This run uses the ASAP7 PDK with modified .lib files. The gates' delay, capacitance and power values were changed, so the results differ from those of the original ASAP7. The other PDK files (.lef, .gds, wire RC) are unchanged.

$ cat src/rtl/add_serial_pkg.sv
// rtl/add_serial_pkg.sv - shared constants and FSM encoding for add_serial_sched
//
// Purpose: default adder width/latency, the 3-bit scheduler state encoding and
//          the helper that sizes requester index fields.
// Ports:   none (package).
package add_serial_pkg;

   localparam int DEF_W       = 8;
   localparam int DEF_ADD_LAT = 11;
   localparam int STATE_W     = 3;

   typedef logic [STATE_W-1:0] state_t;

   localparam state_t S_IDLE    = 3'd0;
   localparam state_t S_LAUNCH  = 3'd1;
   localparam state_t S_WAIT    = 3'd2;
   localparam state_t S_CAPTURE = 3'd3;
   localparam state_t S_RELEASE = 3'd4;
   localparam state_t S_RESP    = 3'd5;

   // Width of a requester index; never below one bit.
   function automatic int id_w(input int n_req);
      return (n_req > 1) ? $clog2(n_req) : 1;
   endfunction

endpackage

$ cat src/rtl/add_serial_sched_rr_arbiter.sv
// rtl/add_serial_sched_rr_arbiter.sv - combinational round-robin pick
//
// Purpose: choose the first asserted request at or above i_ptr, wrapping to
//          the lowest asserted request when none exists above the pointer.
// Ports:
//   i_req     in   N_REQ  request bits
//   i_ptr     in   ID_W   round-robin start position
//   o_any     out  1      at least one request asserted
//   o_onehot  out  N_REQ  one-hot winner
//   o_idx     out  ID_W   index of the winner
module rr_arbiter
   import add_serial_pkg::*;
#(
   parameter int N_REQ = 4,
   parameter int ID_W  = 2
)(
   input  logic [N_REQ-1:0] i_req,
   input  logic [ID_W-1:0]  i_ptr,
   output logic             o_any,
   output logic [N_REQ-1:0] o_onehot,
   output logic [ID_W-1:0]  o_idx
);

   logic w_hi_found;
   logic w_lo_found;
   logic [ID_W-1:0] w_hi_idx;
   logic [ID_W-1:0] w_lo_idx;

   // Two passes over fixed indices: the upper pass honours the pointer, the
   // lower pass supplies the wrap-around winner.
   always_comb begin
      w_hi_found = 1'b0;
      w_lo_found = 1'b0;
      w_hi_idx   = '0;
      w_lo_idx   = '0;
      for (int k = 0; k < N_REQ; k++) begin
         if (!w_hi_found && i_req[k] && (ID_W'(k) >= i_ptr)) begin
            w_hi_found = 1'b1;
            w_hi_idx   = ID_W'(k);
         end
         if (!w_lo_found && i_req[k]) begin
            w_lo_found = 1'b1;
            w_lo_idx   = ID_W'(k);
         end
      end
   end

   always_comb begin
      o_any    = w_hi_found | w_lo_found;
      o_idx    = w_hi_found ? w_hi_idx : w_lo_idx;
      o_onehot = '0;
      for (int k = 0; k < N_REQ; k++) begin
         if (o_any && (ID_W'(k) == o_idx)) begin
            o_onehot[k] = 1'b1;
         end
      end
   end

endmodule

$ cat src/rtl/add_serial_sched.sv
// rtl/add_serial_sched.sv - round-robin scheduler sharing one add_serial adder
//
// Purpose: grant one requester, launch the adder, wait its fixed latency,
//          capture the result, release the adder and hand back a tagged response.
// Ports:
//   clk        in   1        rising-edge clock
//   rst        in   1        synchronous active-low reset
//   req        in   N_REQ    level requests
//   req_a      in   N_REQ*W  operand A per requester (slice i = req_a[i*W +: W])
//   req_b      in   N_REQ*W  operand B per requester
//   gnt        out  N_REQ    one-hot single-cycle grant
//   rsp_valid  out  1        response available
//   rsp_ready  in   1        consumer accepts response
//   rsp_id     out  ID_W     owner of rsp_sum
//   rsp_sum    out  W        captured adder result
//   add_en     out  1        adder launch/release pulses
//   add_a      out  W        adder operand a
//   add_b      out  W        adder operand b
//   add_out    in   W        adder result
//   busy       out  1        scheduler not idle
module add_serial_sched
   import add_serial_pkg::*;
#(
   parameter int N_REQ   = 4,
   parameter int W       = DEF_W,
   parameter int ADD_LAT = DEF_ADD_LAT
)(
   input  logic                    clk,
   input  logic                    rst,
   input  logic [N_REQ-1:0]        req,
   input  logic [N_REQ*W-1:0]      req_a,
   input  logic [N_REQ*W-1:0]      req_b,
   output logic [N_REQ-1:0]        gnt,
   output logic                    rsp_valid,
   input  logic                    rsp_ready,
   output logic [id_w(N_REQ)-1:0]  rsp_id,
   output logic [W-1:0]            rsp_sum,
   output logic                    add_en,
   output logic [W-1:0]            add_a,
   output logic [W-1:0]            add_b,
   input  logic [W-1:0]            add_out,
   output logic                    busy
);

   localparam int ID_W = id_w(N_REQ);
   localparam int WC_W = $clog2(ADD_LAT);

   state_t            r_state;
   logic [ID_W-1:0]   r_rr_ptr;
   logic [N_REQ-1:0]  r_gnt;
   logic              r_add_en;
   logic [W-1:0]      r_add_a;
   logic [W-1:0]      r_add_b;
   logic [ID_W-1:0]   r_rsp_id;
   logic [W-1:0]      r_rsp_sum;
   logic              r_rsp_valid;
   logic [WC_W-1:0]   r_wcnt;

   logic              w_arb_any;
   logic [N_REQ-1:0]  w_arb_onehot;
   logic [ID_W-1:0]   w_arb_idx;
   logic [W-1:0]      w_sel_a;
   logic [W-1:0]      w_sel_b;
   logic [ID_W-1:0]   w_ptr_next;

   rr_arbiter #(
      .N_REQ (N_REQ),
      .ID_W  (ID_W)
   ) u_arb (
      .i_req    (req),
      .i_ptr    (r_rr_ptr),
      .o_any    (w_arb_any),
      .o_onehot (w_arb_onehot),
      .o_idx    (w_arb_idx)
   );

   always_comb begin
      w_sel_a = '0;
      w_sel_b = '0;
      for (int k = 0; k < N_REQ; k++) begin
         if (w_arb_onehot[k]) begin
            w_sel_a = req_a[k*W +: W];
            w_sel_b = req_b[k*W +: W];
         end
      end
   end

   assign w_ptr_next = (r_rsp_id == ID_W'(N_REQ - 1)) ? '0 : r_rsp_id + ID_W'(1);

   // Timeline relative to the grant cycle (0): launch pulse in cycle 1, the
   // counter spans the adder latency, the result is sampled at the same edge
   // that raises the release pulse (cycle ADD_LAT+2), and rsp_valid follows
   // one settle cycle into S_RESP (cycle ADD_LAT+4).
   always_ff @(posedge clk) begin
      if (!rst) begin
         r_state     <= S_IDLE;
         r_rr_ptr    <= '0;
         r_gnt       <= '0;
         r_add_en    <= 1'b0;
         r_add_a     <= '0;
         r_add_b     <= '0;
         r_rsp_id    <= '0;
         r_rsp_sum   <= '0;
         r_rsp_valid <= 1'b0;
         r_wcnt      <= '0;
      end else begin
         r_gnt    <= '0;
         r_add_en <= 1'b0;
         case (r_state)
            S_IDLE: begin
               if (w_arb_any) begin
                  r_gnt    <= w_arb_onehot;
                  r_add_a  <= w_sel_a;
                  r_add_b  <= w_sel_b;
                  r_rsp_id <= w_arb_idx;
                  r_state  <= S_LAUNCH;
               end
            end
            S_LAUNCH: begin
               r_add_en <= 1'b1;
               r_wcnt   <= WC_W'(ADD_LAT - 1);
               r_state  <= S_WAIT;
            end
            S_WAIT: begin
               if (r_wcnt == '0) begin
                  r_state <= S_CAPTURE;
               end else begin
                  r_wcnt <= r_wcnt - WC_W'(1);
               end
            end
            S_CAPTURE: begin
               // add_out is final here; the adder only leaves DONE after it
               // samples the release pulse one edge later.
               r_rsp_sum <= add_out;
               r_add_en  <= 1'b1;
               r_state   <= S_RELEASE;
            end
            S_RELEASE: begin
               r_state <= S_RESP;
            end
            S_RESP: begin
               if (!r_rsp_valid) begin
                  r_rsp_valid <= 1'b1;
               end else if (rsp_ready) begin
                  r_rsp_valid <= 1'b0;
                  r_rr_ptr    <= w_ptr_next;
                  r_state     <= S_IDLE;
               end
            end
            default: begin
               r_state <= S_IDLE;
            end
         endcase
      end
   end

   assign gnt       = r_gnt;
   assign add_en    = r_add_en;
   assign add_a     = r_add_a;
   assign add_b     = r_add_b;
   assign rsp_id    = r_rsp_id;
   assign rsp_sum   = r_rsp_sum;
   assign rsp_valid = r_rsp_valid;
   assign busy      = (r_state != S_IDLE);

endmodule
$ cat config.mk
export PLATFORM = asap7
export DESIGN_NAME = add_serial_sched
export DESIGN_NICKNAME = d
export VERILOG_FILES = /design/src/rtl/add_serial_pkg.sv /design/src/rtl/add_serial_sched_rr_arbiter.sv /design/src/rtl/add_serial_sched.sv
export SDC_FILE = /design/constraint.sdc
export NUM_CORES = 1
export LEC_CHECK = 0
export ABC_AREA = 1
export ABC_CLOCK_PERIOD_IN_PS = 680
export BUFFER_PORTS_ARGS = -buffer_cell BUFx2_ASAP7_75t_R
export CORE_MARGIN = 1
export CORE_UTILIZATION = 40
export CORNER = WC
export CTS_BUF_LIST = BUFx16f_ASAP7_75t_R
export DETAILED_ROUTE_END_ITERATION = 16
export PLACE_DENSITY = 0.64
export SLEW_MARGIN = 15
export SYNTH_ARGS = -nofsm -noshare
export SYNTH_HDL_FRONTEND = slang
export SYNTH_SLANG_ARGS = --single-unit
export WC_NLDM_LIB_FILES = /design/modified/asap7sc7p5t_AO_RVT_SS_nldm_211120.lib /design/modified/asap7sc7p5t_INVBUF_RVT_SS_nldm_220122.lib /design/modified/asap7sc7p5t_OA_RVT_SS_nldm_211120.lib /design/modified/asap7sc7p5t_SIMPLE_RVT_SS_nldm_211120.lib /design/modified/asap7sc7p5t_SEQ_RVT_SS_nldm_220123.lib
$ cat constraint.sdc
# times in ps, capacitances in fF
create_clock -name clk -period 680 [get_ports clk]
set_input_delay 102 -clock clk [delete_from_list [all_inputs] [get_ports clk]]
set_output_delay 102 -clock clk [all_outputs]
set_load 5 [all_outputs]
$ cat asap7_excerpts/config.mk
# From asap7/config.mk (excerpt)
# The design's config.mk overrides what is set with ?=.
export DONT_USE_CELLS          = *x1p*_ASAP7* *xp*_ASAP7*
export DONT_USE_CELLS          += SDF* ICG*
export MIN_ROUTING_LAYER       ?= M2
export MIN_CLK_ROUTING_LAYER   ?= M4
export MAX_ROUTING_LAYER       ?= M7
$ cat asap7_excerpts/tech.lef
# From asap7/lef/asap7_tech_1x_201209.lef (excerpt)
LAYER M1
  TYPE ROUTING ;
  DIRECTION VERTICAL ;
  PITCH 0.036 ;
  WIDTH 0.018 ;
END M1
LAYER M2
  TYPE ROUTING ;
  DIRECTION HORIZONTAL ;
  WIDTH 0.018 ;
  PITCH 0.045 0.036 ;
END M2
LAYER M3
  TYPE ROUTING ;
  DIRECTION VERTICAL ;
  PITCH 0.036 ;
  WIDTH 0.018 ;
END M3
LAYER M4
  TYPE ROUTING ;
  DIRECTION HORIZONTAL ;
  PITCH 0.048 ;
  WIDTH 0.024 ;
END M4
LAYER M5
  TYPE ROUTING ;
  DIRECTION VERTICAL ;
  PITCH 0.048 ;
  WIDTH 0.024 ;
END M5
LAYER M6
  TYPE ROUTING ;
  DIRECTION HORIZONTAL ;
  PITCH 0.064 ;
  WIDTH 0.032 ;
END M6
LAYER M7
  TYPE ROUTING ;
  DIRECTION VERTICAL ;
  PITCH 0.064 ;
  WIDTH 0.032 ;
  TYPE ROUTING ;
  DIRECTION VERTICAL ;
END M7
# From asap7/lef/asap7sc7p5t_28_R_1x_220121a.lef (excerpt)
SITE asap7sc7p5t
  CLASS CORE ;
  SIZE 0.054 BY 0.270 ;
END asap7sc7p5t
$ cat asap7_excerpts/setRC.tcl
# From asap7/setRC.tcl (excerpt)
# Resistance in kohm and capacitance in fF, per um of wire. Final timing uses extracted values instead.
set_layer_rc -layer M2 -resistance 4.62311E-02 -capacitance 1.84542E-01
set_layer_rc -layer M3 -resistance 3.63251E-02 -capacitance 1.53955E-01
set_layer_rc -layer M4 -resistance 2.03083E-02 -capacitance 1.89434E-01
set_layer_rc -layer M5 -resistance 1.93005E-02 -capacitance 1.71593E-01
set_layer_rc -layer M6 -resistance 1.18619E-02 -capacitance 1.76146E-01
set_layer_rc -layer M7 -resistance 1.25311E-02 -capacitance 1.47030E-01
set_wire_rc -signal -resistance 3.23151E-02 -capacitance 1.73323E-01
set_wire_rc -clock -resistance 5.13971E-02 -capacitance 1.44549E-01
$ cat asap7_excerpts/modified/cells.lib
/* Modified .lib (not the original ASAP7 values) */
/* Excerpt of the modified library that the flow read. Cells: for some kinds of gate, the type with
   the most instances after synthesis. Some cells of the worst setup path after layout are included.
   Some of that path's arcs have their delay table, with only the index points near the path's slews
   and loads. Where several tables fit an arc's edges, the slowest sets its delay; tables that set
   no delay on this path are left out. The other tables are samples, cut to their first index
   points. All files have the units and conditions of the first. Everything else is left out. */
/* /design/modified/asap7sc7p5t_AO_RVT_SS_nldm_211120.lib (modified) */
library (asap7sc7p5t_AO_RVT_SS_nldm_211120) {
  delay_model : table_lookup;
  capacitive_load_unit (1,ff);
  leakage_power_unit : "1pW";
  time_unit : "1ps";
  voltage_unit : "1V";
  input_threshold_pct_fall : 50;
  input_threshold_pct_rise : 50;
  nom_voltage : 0.63;
  output_threshold_pct_fall : 50;
  output_threshold_pct_rise : 50;
  slew_lower_threshold_pct_fall : 10;
  slew_lower_threshold_pct_rise : 10;
  slew_upper_threshold_pct_fall : 90;
  slew_upper_threshold_pct_rise : 90;
  lu_table_template (delay_template_7x7_x1) {
    variable_1 : input_net_transition;
    variable_2 : total_output_net_capacitance;
  }
  power_lut_template (power_template_7x7_x1) {
    variable_1 : input_transition_time;
    variable_2 : total_output_net_capacitance;
  }
  cell (AO21x2_ASAP7_75t_R) {
    area : 0.10206;
    pin (Y) {
      direction : output;
      function : "(A1 * A2) + (B)";
      max_capacitance : 92.16;
      timing () {
        related_pin : "B";
        timing_sense : positive_unate;
        timing_type : combinational;
        when : "(!A1 * A2)";
        cell_fall (delay_template_7x7_x1) {
          index_1 ("10, 20, 40, 80");
          index_2 ("2.88, 5.76, 11.52");
          values ( \
            "59.0303, 70.4552, 90.3207", \
            "62.125, 73.5615, 93.4275", \
            "68.5805, 79.9375, 99.813", \
            "79.47, 91.1506, 111.195" \
          );
        }
      }
    }
    pin (A1) {
      direction : input;
      capacitance : 0.417112;
    }
    pin (A2) {
      direction : input;
      capacitance : 0.429046;
    }
    pin (B) {
      direction : input;
      capacitance : 0.429533;
    }
  }
  cell (AOI21x1_ASAP7_75t_R) {
    area : 0.11664;
    leakage_power () {
      value : 2224.79;
    }
    pin (Y) {
      direction : output;
      function : "(!A1 * !B) + (!A2 * !B)";
      max_capacitance : 23.04;
      internal_power () {
        related_pin : "B";
        when : "(!A1 * !A2)";
        rise_power (power_template_7x7_x1) {
          index_1 ("5, 10, 20");
          index_2 ("0.36, 0.72");
          values ( \
            "0.164535, 0.166549", \
            "0.161699, 0.162768", \
            "0.158426, 0.159479" \
          );
        }
      }
    }
    pin (A1) {
      direction : input;
      capacitance : 0.833855;
    }
    pin (A2) {
      direction : input;
      capacitance : 0.717135;
    }
    pin (B) {
      direction : input;
      capacitance : 0.863743;
    }
  }
}
/* /design/modified/asap7sc7p5t_INVBUF_RVT_SS_nldm_220122.lib (modified) */
library (asap7sc7p5t_INVBUF_RVT_SS_nldm_211120) {
  lu_table_template (delay_template_7x7_x1) {
    variable_1 : input_net_transition;
    variable_2 : total_output_net_capacitance;
  }
  cell (BUFx6f_ASAP7_75t_R) {
    area : 0.1458;
    leakage_power () {
      value : 8147.1;
    }
    pin (Y) {
      direction : output;
      function : "A";
      max_capacitance : 184.32;
      timing () {
        related_pin : "A";
        timing_sense : positive_unate;
        timing_type : combinational;
        cell_fall (delay_template_7x7_x1) {
          index_1 ("80, 160, 320");
          index_2 ("5.76, 11.52, 23.04");
          values ( \
            "84.6182, 94.7945, 112.218", \
            "108.13, 119.014, 137.138", \
            "138.155, 150.259, 169.38" \
          );
        }
      }
    }
    pin (A) {
      direction : input;
      capacitance : 1.0297;
    }
  }
  cell (INVx1_ASAP7_75t_R) {
    area : 0.04374;
    leakage_power () {
      value : 792.017;
    }
    pin (Y) {
      direction : output;
      function : "!A";
      max_capacitance : 46.08;
    }
    pin (A) {
      direction : input;
      capacitance : 0.474588;
    }
  }
  cell (INVx2_ASAP7_75t_R) {
    area : 0.05832;
    pin (Y) {
      direction : output;
      function : "!A";
      max_capacitance : 92.16;
      timing () {
        related_pin : "A";
        timing_sense : negative_unate;
        timing_type : combinational;
        cell_rise (delay_template_7x7_x1) {
          index_1 ("20, 40, 80");
          index_2 ("1.44, 2.88");
          values ( \
            "17.8932, 24.042", \
            "23.6887, 32.2932", \
            "31.2943, 43.215" \
          );
        }
      }
    }
    pin (A) {
      direction : input;
      capacitance : 0.909675;
    }
  }
}
/* /design/modified/asap7sc7p5t_OA_RVT_SS_nldm_211120.lib (modified) */
library (asap7sc7p5t_OA_RVT_SS_nldm_211120) {
  lu_table_template (delay_template_7x7_x1) {
    variable_1 : input_net_transition;
    variable_2 : total_output_net_capacitance;
  }
  cell (OAI21x1_ASAP7_75t_R) {
    area : 0.11664;
    leakage_power () {
      value : 2539.25;
    }
    pin (Y) {
      direction : output;
      function : "(!A1 * !A2) + (!B)";
      max_capacitance : 46.08;
      timing () {
        related_pin : "A1";
        timing_sense : negative_unate;
        timing_type : combinational;
        cell_rise (delay_template_7x7_x1) {
          index_1 ("5, 10");
          index_2 ("0.72, 1.44");
          values ( \
            "27.3529, 35.8168", \
            "29.9064, 38.3302" \
          );
        }
      }
    }
    pin (A1) {
      direction : input;
      capacitance : 1.1105;
    }
    pin (A2) {
      direction : input;
      capacitance : 0.944316;
    }
    pin (B) {
      direction : input;
      capacitance : 1.26096;
    }
  }
}
/* /design/modified/asap7sc7p5t_SIMPLE_RVT_SS_nldm_211120.lib (modified) */
library (asap7sc7p5t_SIMPLE_RVT_SS_nldm_211120) {
  lu_table_template (delay_template_7x7_x1) {
    variable_1 : input_net_transition;
    variable_2 : total_output_net_capacitance;
  }
  power_lut_template (power_template_7x7_x1) {
    variable_1 : input_transition_time;
    variable_2 : total_output_net_capacitance;
  }
  cell (AND2x2_ASAP7_75t_R) {
    area : 0.08748;
    leakage_power () {
      value : 3861.97;
    }
    pin (Y) {
      direction : output;
      function : "(A * B)";
      max_capacitance : 92.16;
      timing () {
        related_pin : "A";
        timing_sense : positive_unate;
        timing_type : combinational;
        cell_rise (delay_template_7x7_x1) {
          index_1 ("5, 10");
          index_2 ("1.44, 2.88, 5.76");
          values ( \
            "47.5971, 57.1408, 73.9502", \
            "49.9956, 59.5347, 76.3558" \
          );
        }
      }
    }
    pin (A) {
      direction : input;
      capacitance : 0.402746;
    }
    pin (B) {
      direction : input;
      capacitance : 0.441349;
    }
  }
  cell (NAND2x1_ASAP7_75t_R) {
    area : 0.08748;
    leakage_power () {
      value : 1733.83;
    }
    pin (Y) {
      direction : output;
      function : "(!A) + (!B)";
      max_capacitance : 46.08;
      timing () {
        related_pin : "B";
        timing_sense : negative_unate;
        timing_type : combinational;
        cell_fall (delay_template_7x7_x1) {
          index_1 ("80, 160");
          index_2 ("1.44, 2.88");
          values ( \
            "36.2467, 49.7366", \
            "46.7791, 65.3059" \
          );
        }
      }
      internal_power () {
        related_pin : "B";
        rise_power (power_template_7x7_x1) {
          index_1 ("5, 10");
          index_2 ("0.72, 1.44, 2.88");
          values ( \
            "0.106835, 0.110177, 0.112608", \
            "0.102448, 0.106632, 0.10953" \
          );
        }
      }
    }
    pin (A) {
      direction : input;
      capacitance : 0.721421;
    }
    pin (B) {
      direction : input;
      capacitance : 0.721066;
    }
  }
  cell (NOR2x1_ASAP7_75t_R) {
    area : 0.08748;
    leakage_power () {
      value : 2272.25;
    }
    pin (Y) {
      direction : output;
      function : "(!A * !B)";
      max_capacitance : 46.08;
      timing () {
        related_pin : "A";
        timing_sense : negative_unate;
        timing_type : combinational;
        cell_rise (delay_template_7x7_x1) {
          index_1 ("5, 10");
          index_2 ("0.72, 1.44, 2.88");
          values ( \
            "22.8693, 30.4955, 45.5813", \
            "25.546, 33.2287, 48.3766" \
          );
        }
      }
    }
    pin (A) {
      direction : input;
      capacitance : 0.82738;
    }
    pin (B) {
      direction : input;
      capacitance : 0.840976;
    }
  }
  cell (OR3x1_ASAP7_75t_R) {
    area : 0.08748;
    leakage_power () {
      value : 1694.45;
    }
    pin (Y) {
      direction : output;
      function : "(A) + (B) + (C)";
      max_capacitance : 46.08;
      timing () {
        related_pin : "A";
        timing_sense : positive_unate;
        timing_type : combinational;
        cell_rise (delay_template_7x7_x1) {
          index_1 ("5, 10, 20");
          index_2 ("0.72, 1.44, 2.88");
          values ( \
            "30.6088, 38.363, 53.2219", \
            "33.3836, 41.1761, 56.1049", \
            "38.9175, 46.6686, 61.4277" \
          );
        }
      }
    }
    pin (A) {
      direction : input;
      capacitance : 0.422868;
    }
    pin (B) {
      direction : input;
      capacitance : 0.393395;
    }
    pin (C) {
      direction : input;
      capacitance : 0.393796;
    }
  }
  cell (XNOR2x2_ASAP7_75t_R) {
    area : 0.16038;
    leakage_power () {
      value : 2591.17;
    }
    pin (Y) {
      direction : output;
      function : "(A * B) + (!A * !B)";
      max_capacitance : 92.16;
      timing () {
        related_pin : "A";
        timing_sense : positive_unate;
        timing_type : combinational;
        when : "B";
        cell_rise (delay_template_7x7_x1) {
          index_1 ("5, 10");
          index_2 ("1.44, 2.88, 5.76");
          values ( \
            "43.8272, 51.9156, 65.8908", \
            "45.6461, 53.7373, 67.7139" \
          );
        }
      }
    }
    pin (A) {
      direction : input;
      capacitance : 0.866103;
    }
    pin (B) {
      direction : input;
      capacitance : 0.824439;
    }
  }
}
/* /design/modified/asap7sc7p5t_SEQ_RVT_SS_nldm_220123.lib (modified) */
library (asap7sc7p5t_SEQ_RVT_SS_nldm_220123) {
  lu_table_template (delay_template_7x7) {
    variable_1 : input_net_transition;
    variable_2 : total_output_net_capacitance;
  }
  power_lut_template (passive_power_template_7x1) {
    variable_1 : input_transition_time;
  }
  cell (DFFHQNx1_ASAP7_75t_R) {
    area : 0.2916;
    leakage_power () {
      value : 2864.9;
    }
    pin (QN) {
      direction : output;
      function : "IQN";
      max_capacitance : 46.08;
      timing () {
        related_pin : "CLK";
        timing_sense : non_unate;
        timing_type : rising_edge;
        cell_rise (delay_template_7x7) {
          index_1 ("20, 40, 80");
          index_2 ("2.88, 5.76");
          values ( \
            "118.156, 144.551", \
            "126.654, 153.044", \
            "139.608, 166" \
          );
        }
      }
    }
    pin (CLK) {
      direction : input;
      capacitance : 0.451104;
      internal_power () {
        when : "(!D * !QN)";
        fall_power (passive_power_template_7x1) {
          index_1 ("5, 10");
          values ( \
            "0.361042, 0.359359" \
          );
        }
      }
    }
    pin (D) {
      direction : input;
      capacitance : 0.529973;
    }
    ff (IQN,IQNN) {
      clocked_on : "CLK";
      next_state : "!D";
    }
  }
}
# results with the modified .lib
* Cells and area after synthesis, for the excerpt's cell types
Cells by type:
- INVx1 | count 72, area of all instances 3.149 um2
- AOI21x1 | count 55, area of all instances 6.415 um2
- NAND2x1 | count 53, area of all instances 4.636 um2
- DFFHQNx1 | count 41, area of all instances 11.956 um2
- NOR2x1 | count 21, area of all instances 1.837 um2
- OAI21x1 | count 9, area of all instances 1.050 um2
- OR3x1 | count 6, area of all instances 0.525 um2
- BUFx6f | count 5, area of all instances 0.729 um2
- INVx2 | count 3, area of all instances 0.175 um2
- AND2x2 | count 2, area of all instances 0.175 um2
- XNOR2x2 | count 1, area of all instances 0.160 um2
- other types (15) | count 91, area of all instances 11.854 um2
- total | count 359, area of all instances 42.661 um2

* Slew, load and delay along the final worst setup path
With extracted wires. A load is pins plus wire; the timer also models wire resistance, so a delay can differ from the table's value at that load.
Launch: kind flip-flop to flip-flop, clock arrival at the launching flip-flop 99.1 ps
Arc by arc:
- DFFHQNx1 | pins CLK -> QN, transitions rise -> rise, input wire delay 0.0 ps, input transition 26.1 ps, load 3.42 fF, cell delay 125.6 ps
- NAND2x1 | pins B -> Y, transitions rise -> fall, input wire delay 0.3 ps, input transition 83.9 ps, load 2.73 fF, cell delay 49.0 ps
- INVx2 | pins A -> Y, transitions fall -> rise, input wire delay 0.2 ps, input transition 57.6 ps, load 1.62 fF, cell delay 28.2 ps
- NAND2x2 | pins B -> Y, transitions rise -> fall, input wire delay 0.1 ps, input transition 33.6 ps, load 1.60 fF, cell delay 20.9 ps
- AO21x2 | pins B -> Y, transitions fall -> fall, input wire delay 0.1 ps, input transition 30.3 ps, load 10.51 fF, cell delay 91.3 ps
- BUFx6f | pins A -> Y, transitions fall -> fall, input wire delay 1.1 ps, input transition 88.2 ps, load 19.40 fF, cell delay 106.6 ps
- AO21x1 | pins A1 -> Y, transitions fall -> fall, input wire delay 6.4 ps, input transition 79.4 ps, load 0.93 fF, cell delay 65.6 ps
- AOI21x1 | pins B -> Y, transitions fall -> rise, input wire delay 0.0 ps, input transition 26.4 ps, load 0.77 fF, cell delay 28.0 ps
At the end point: arrival time 622.7 ps, required time 752.3 ps, slack 129.6 ps

# results with the modified .lib
==> reports/metrics.csv <==
metric;value;unit
viasPerCell;5.76;
worst_pin_slew;193;ps
ctsHtreeMaxLevel;2;
final_cell_mix;BUFx2, INVx1, AOI21x1;
synthCells;359;
p_leak;773;nW
antenna_left;0;
crit_slowest_cell;DFFHQNx1;
finalMaxSlewViolations;0;
finalSetupViolations;0;
die_h;12.3;um
cts_hold_repair.buffers;0;
worst-path-max-fanout;25;
hp-class;input pin to flop;
clock_latency;100;ps
fin_cells;540;
fin_crit;550;ps
period_share;80.9;%
drive_above_1_share;32.0;%
cts_tree;done;
wl_per_cell;1.58;um
clk_pin_slew_worst_paths;27;ps
regArea;12.0;um^2
crit_family;compound AO/OA/AOI/OAI gates;
die-width;12.3;um
critPathCaptureType;flop;
syn_area_per_cell;0.119;um^2
total_power;212;uW
synthSimpleGateAreaFrac;33.0;%
dp_hpwl;677;um
dp.cells;532;
synth_comb_area_leader;simple AND/OR/NAND/NOR gates;
gp_congestion;0.526;
rsz0062_at_grt;false;
start_kind;flop;
start_util;41.6;%
max-slew-margin-rel;39.6;%
diodes;0;
drt-initial-drc-count;39;
rows;37;
drt-total-wl;854;um
cts_buffer_depth;2;
crit_arrival;623;ps
power_density;4010;mW/mm^2
crit_buf_inv;2;
ys_ff_latch;41;
cts_resized;0;
outcome;finished, final reports clean;
dr.pass1.iters;3;
cts_setup_buffers;0;
crit_type;flop to flop;
fin_skew;4.99;ps
io_buffers;111;
cts-root-buf;BUFx16f;
route.vias.total;3113;
final_nets;544;
yosysUniqueCellTypes;26;
gr-total-overflow;0;
path_cells;NAND2x1, INVx2, NAND2x2, AO21x2, BUFx6f, AO21x1, AOI21x1;
numCtsBuffers;5;
pin_count;112;
syn_area;42.7;um^2
finalHoldViolations;0;
n_fill_cell;597;
multi_input_area;24.5;um^2
cts_sinks;41;
yosysWarningCount;1;
required;752;ps
ys_seq_area_share;28.0;%
grtUsageTotal;7.10;%
core;102;um^2
setup_tns;0;ps
synth_fa_ha_area_share;0;%
grt_max_degree;28;
hold_ws;60.0;ps
drc;0;
synth_xor_area_share;0.752;%
synth_compound_area_share;23.5;%
grt_first_pass_wirelength;1.39;mm
dieArea;152;um^2
syn2layout_area_growth;24.1;%
layout_commonest_cell;BUFx2;
grt_pass1_vias;3225;
max_cap_violations;0;
ir_drop;1380;uV
syn_nets;438;
timing.fmax;1820;MHz
slowest_delay;126;ps
## per-layer routing
| metal | routed length (um) | up-vias | GRT usage (%) |
|---|---|---|---|
| M7 | 0 | - | 0 |
| M6 | 0 | 0 | 0 |
| M5 | 78 | 0 | 3.83 |
| M4 | 78 | 73 | 3.15 |
| M3 | 390 | 166 | 13.6 |
| M2 | 306 | 1545 | 14.5 |
| M1 | - | 1329 | - |
## through the flow
stage,util (%),worst slack [ps],area (um^2)
floorplan,-,147,42.7
global placement,49.9,128,51.1
detailed placement,49.9,119,51.1
CTS,51.6,131,52.9
global route,51.6,107,52.9
finish,51.6,130,52.9
## state kept, by name (all words and copies together) (netlist names)
signal and cells:
r_wcnt 4, add_a 8, add_en 1, rsp_sum 8
rsp_id 2, r_state 3, gnt 4, add_b 8
r_rr_ptr 2, rsp_valid 1
## power by group
| group | switching (mW) | total [mW] | leakage [nW] | internal (mW) |
|---|---|---|---|---|
| clock network | 0.0221 | 0.0489 | 53.7 | 0.0267 |
| registers | 0.00697 | 0.0695 | 101 | 0.0625 |
| logic | 0.0624 | 0.0936 | 618 | 0.0306 |
## path summary, 6_finish.rpt
kind | startpoint | to | slack (ps) | cells past startpoint
max | r_state[0]$_SDFFE_PN0P_ | add_a[4]$_SDFFE_PN0P_ | 130 | 7
min | req_a[5] | add_a[5]$_SDFFE_PN0P_ | 60 | 3
max reg2reg | r_state[0]$_SDFFE_PN0P_ | add_a[4]$_SDFFE_PN0P_ | 130 | 7
min reg2reg | rsp_sum[5]$_SDFFE_PN0P_ | rsp_sum[5]$_SDFFE_PN0P_ | 99 | 1
## tightest hold or removal path, cell delays in order
cell and delay, ps:
BUFx2 40, AOI21x1 23, AOI21x1 21
## cells in the mapped netlist
| cell type | n | area, um^2 |
|---|---|---|
| AO21x1 | 22 | 1.92 |
| AOI211x1 | 1 | 0.175 |
| INVx3 | 3 | 0.219 |
| NOR2x1 | 21 | 1.84 |
| NAND2x2 | 7 | 1.02 |
| BUFx12f | 4 | 1.05 |
| OA21x2 | 3 | 0.306 |
| INVx2 | 3 | 0.175 |
| OR4x1 | 2 | 0.204 |
| BUFx6f | 5 | 0.729 |
| AND2x2 | 2 | 0.175 |
| XOR2x2 | 1 | 0.160 |
| AOI22x1 | 1 | 0.146 |
| DFFHQNx1 | 41 | 12.0 |
| OR3x1 | 6 | 0.525 |
| INVx1 | 72 | 3.15 |
| BUFx2 | 4 | 0.292 |
| XNOR2x2 | 1 | 0.160 |
| INVx6 | 1 | 0.117 |
| BUFx3 | 5 | 0.437 |
| NAND2x1 | 53 | 4.64 |
| AOI21x1 | 55 | 6.42 |
| INVx5 | 1 | 0.102 |
| NAND3x1 | 35 | 5.61 |
| OAI21x1 | 9 | 1.05 |
| AND3x1 | 1 | 0.0875 |
## layout make-up
cell class | instances | area share, %
Clock buffer | 5 | 3.03
Clock inverter | 3 | 0.358
Inverter | 80 | 7.13
Multi-Input combinational cell | 220 | 46.2
Sequential cell | 41 | 22.6
Tap cell | 74 | 4.08
Timing Repair Buffer | 117 | 16.6
## cell families (layout without fill, tap and decap cells)
| logic type | count (synthesis) | in the layout |
|---|---|---|
| DFF | 41 | 41 |
| xor gates and xnor gates | 2 | 2 |
| and+or+nand+nor | 127 | 127 |
| AOI/OAI and AO/OA | 91 | 91 |
| buffers and inverters | 98 | 205 |
Note: power is estimated with default switching activity, not from simulation.
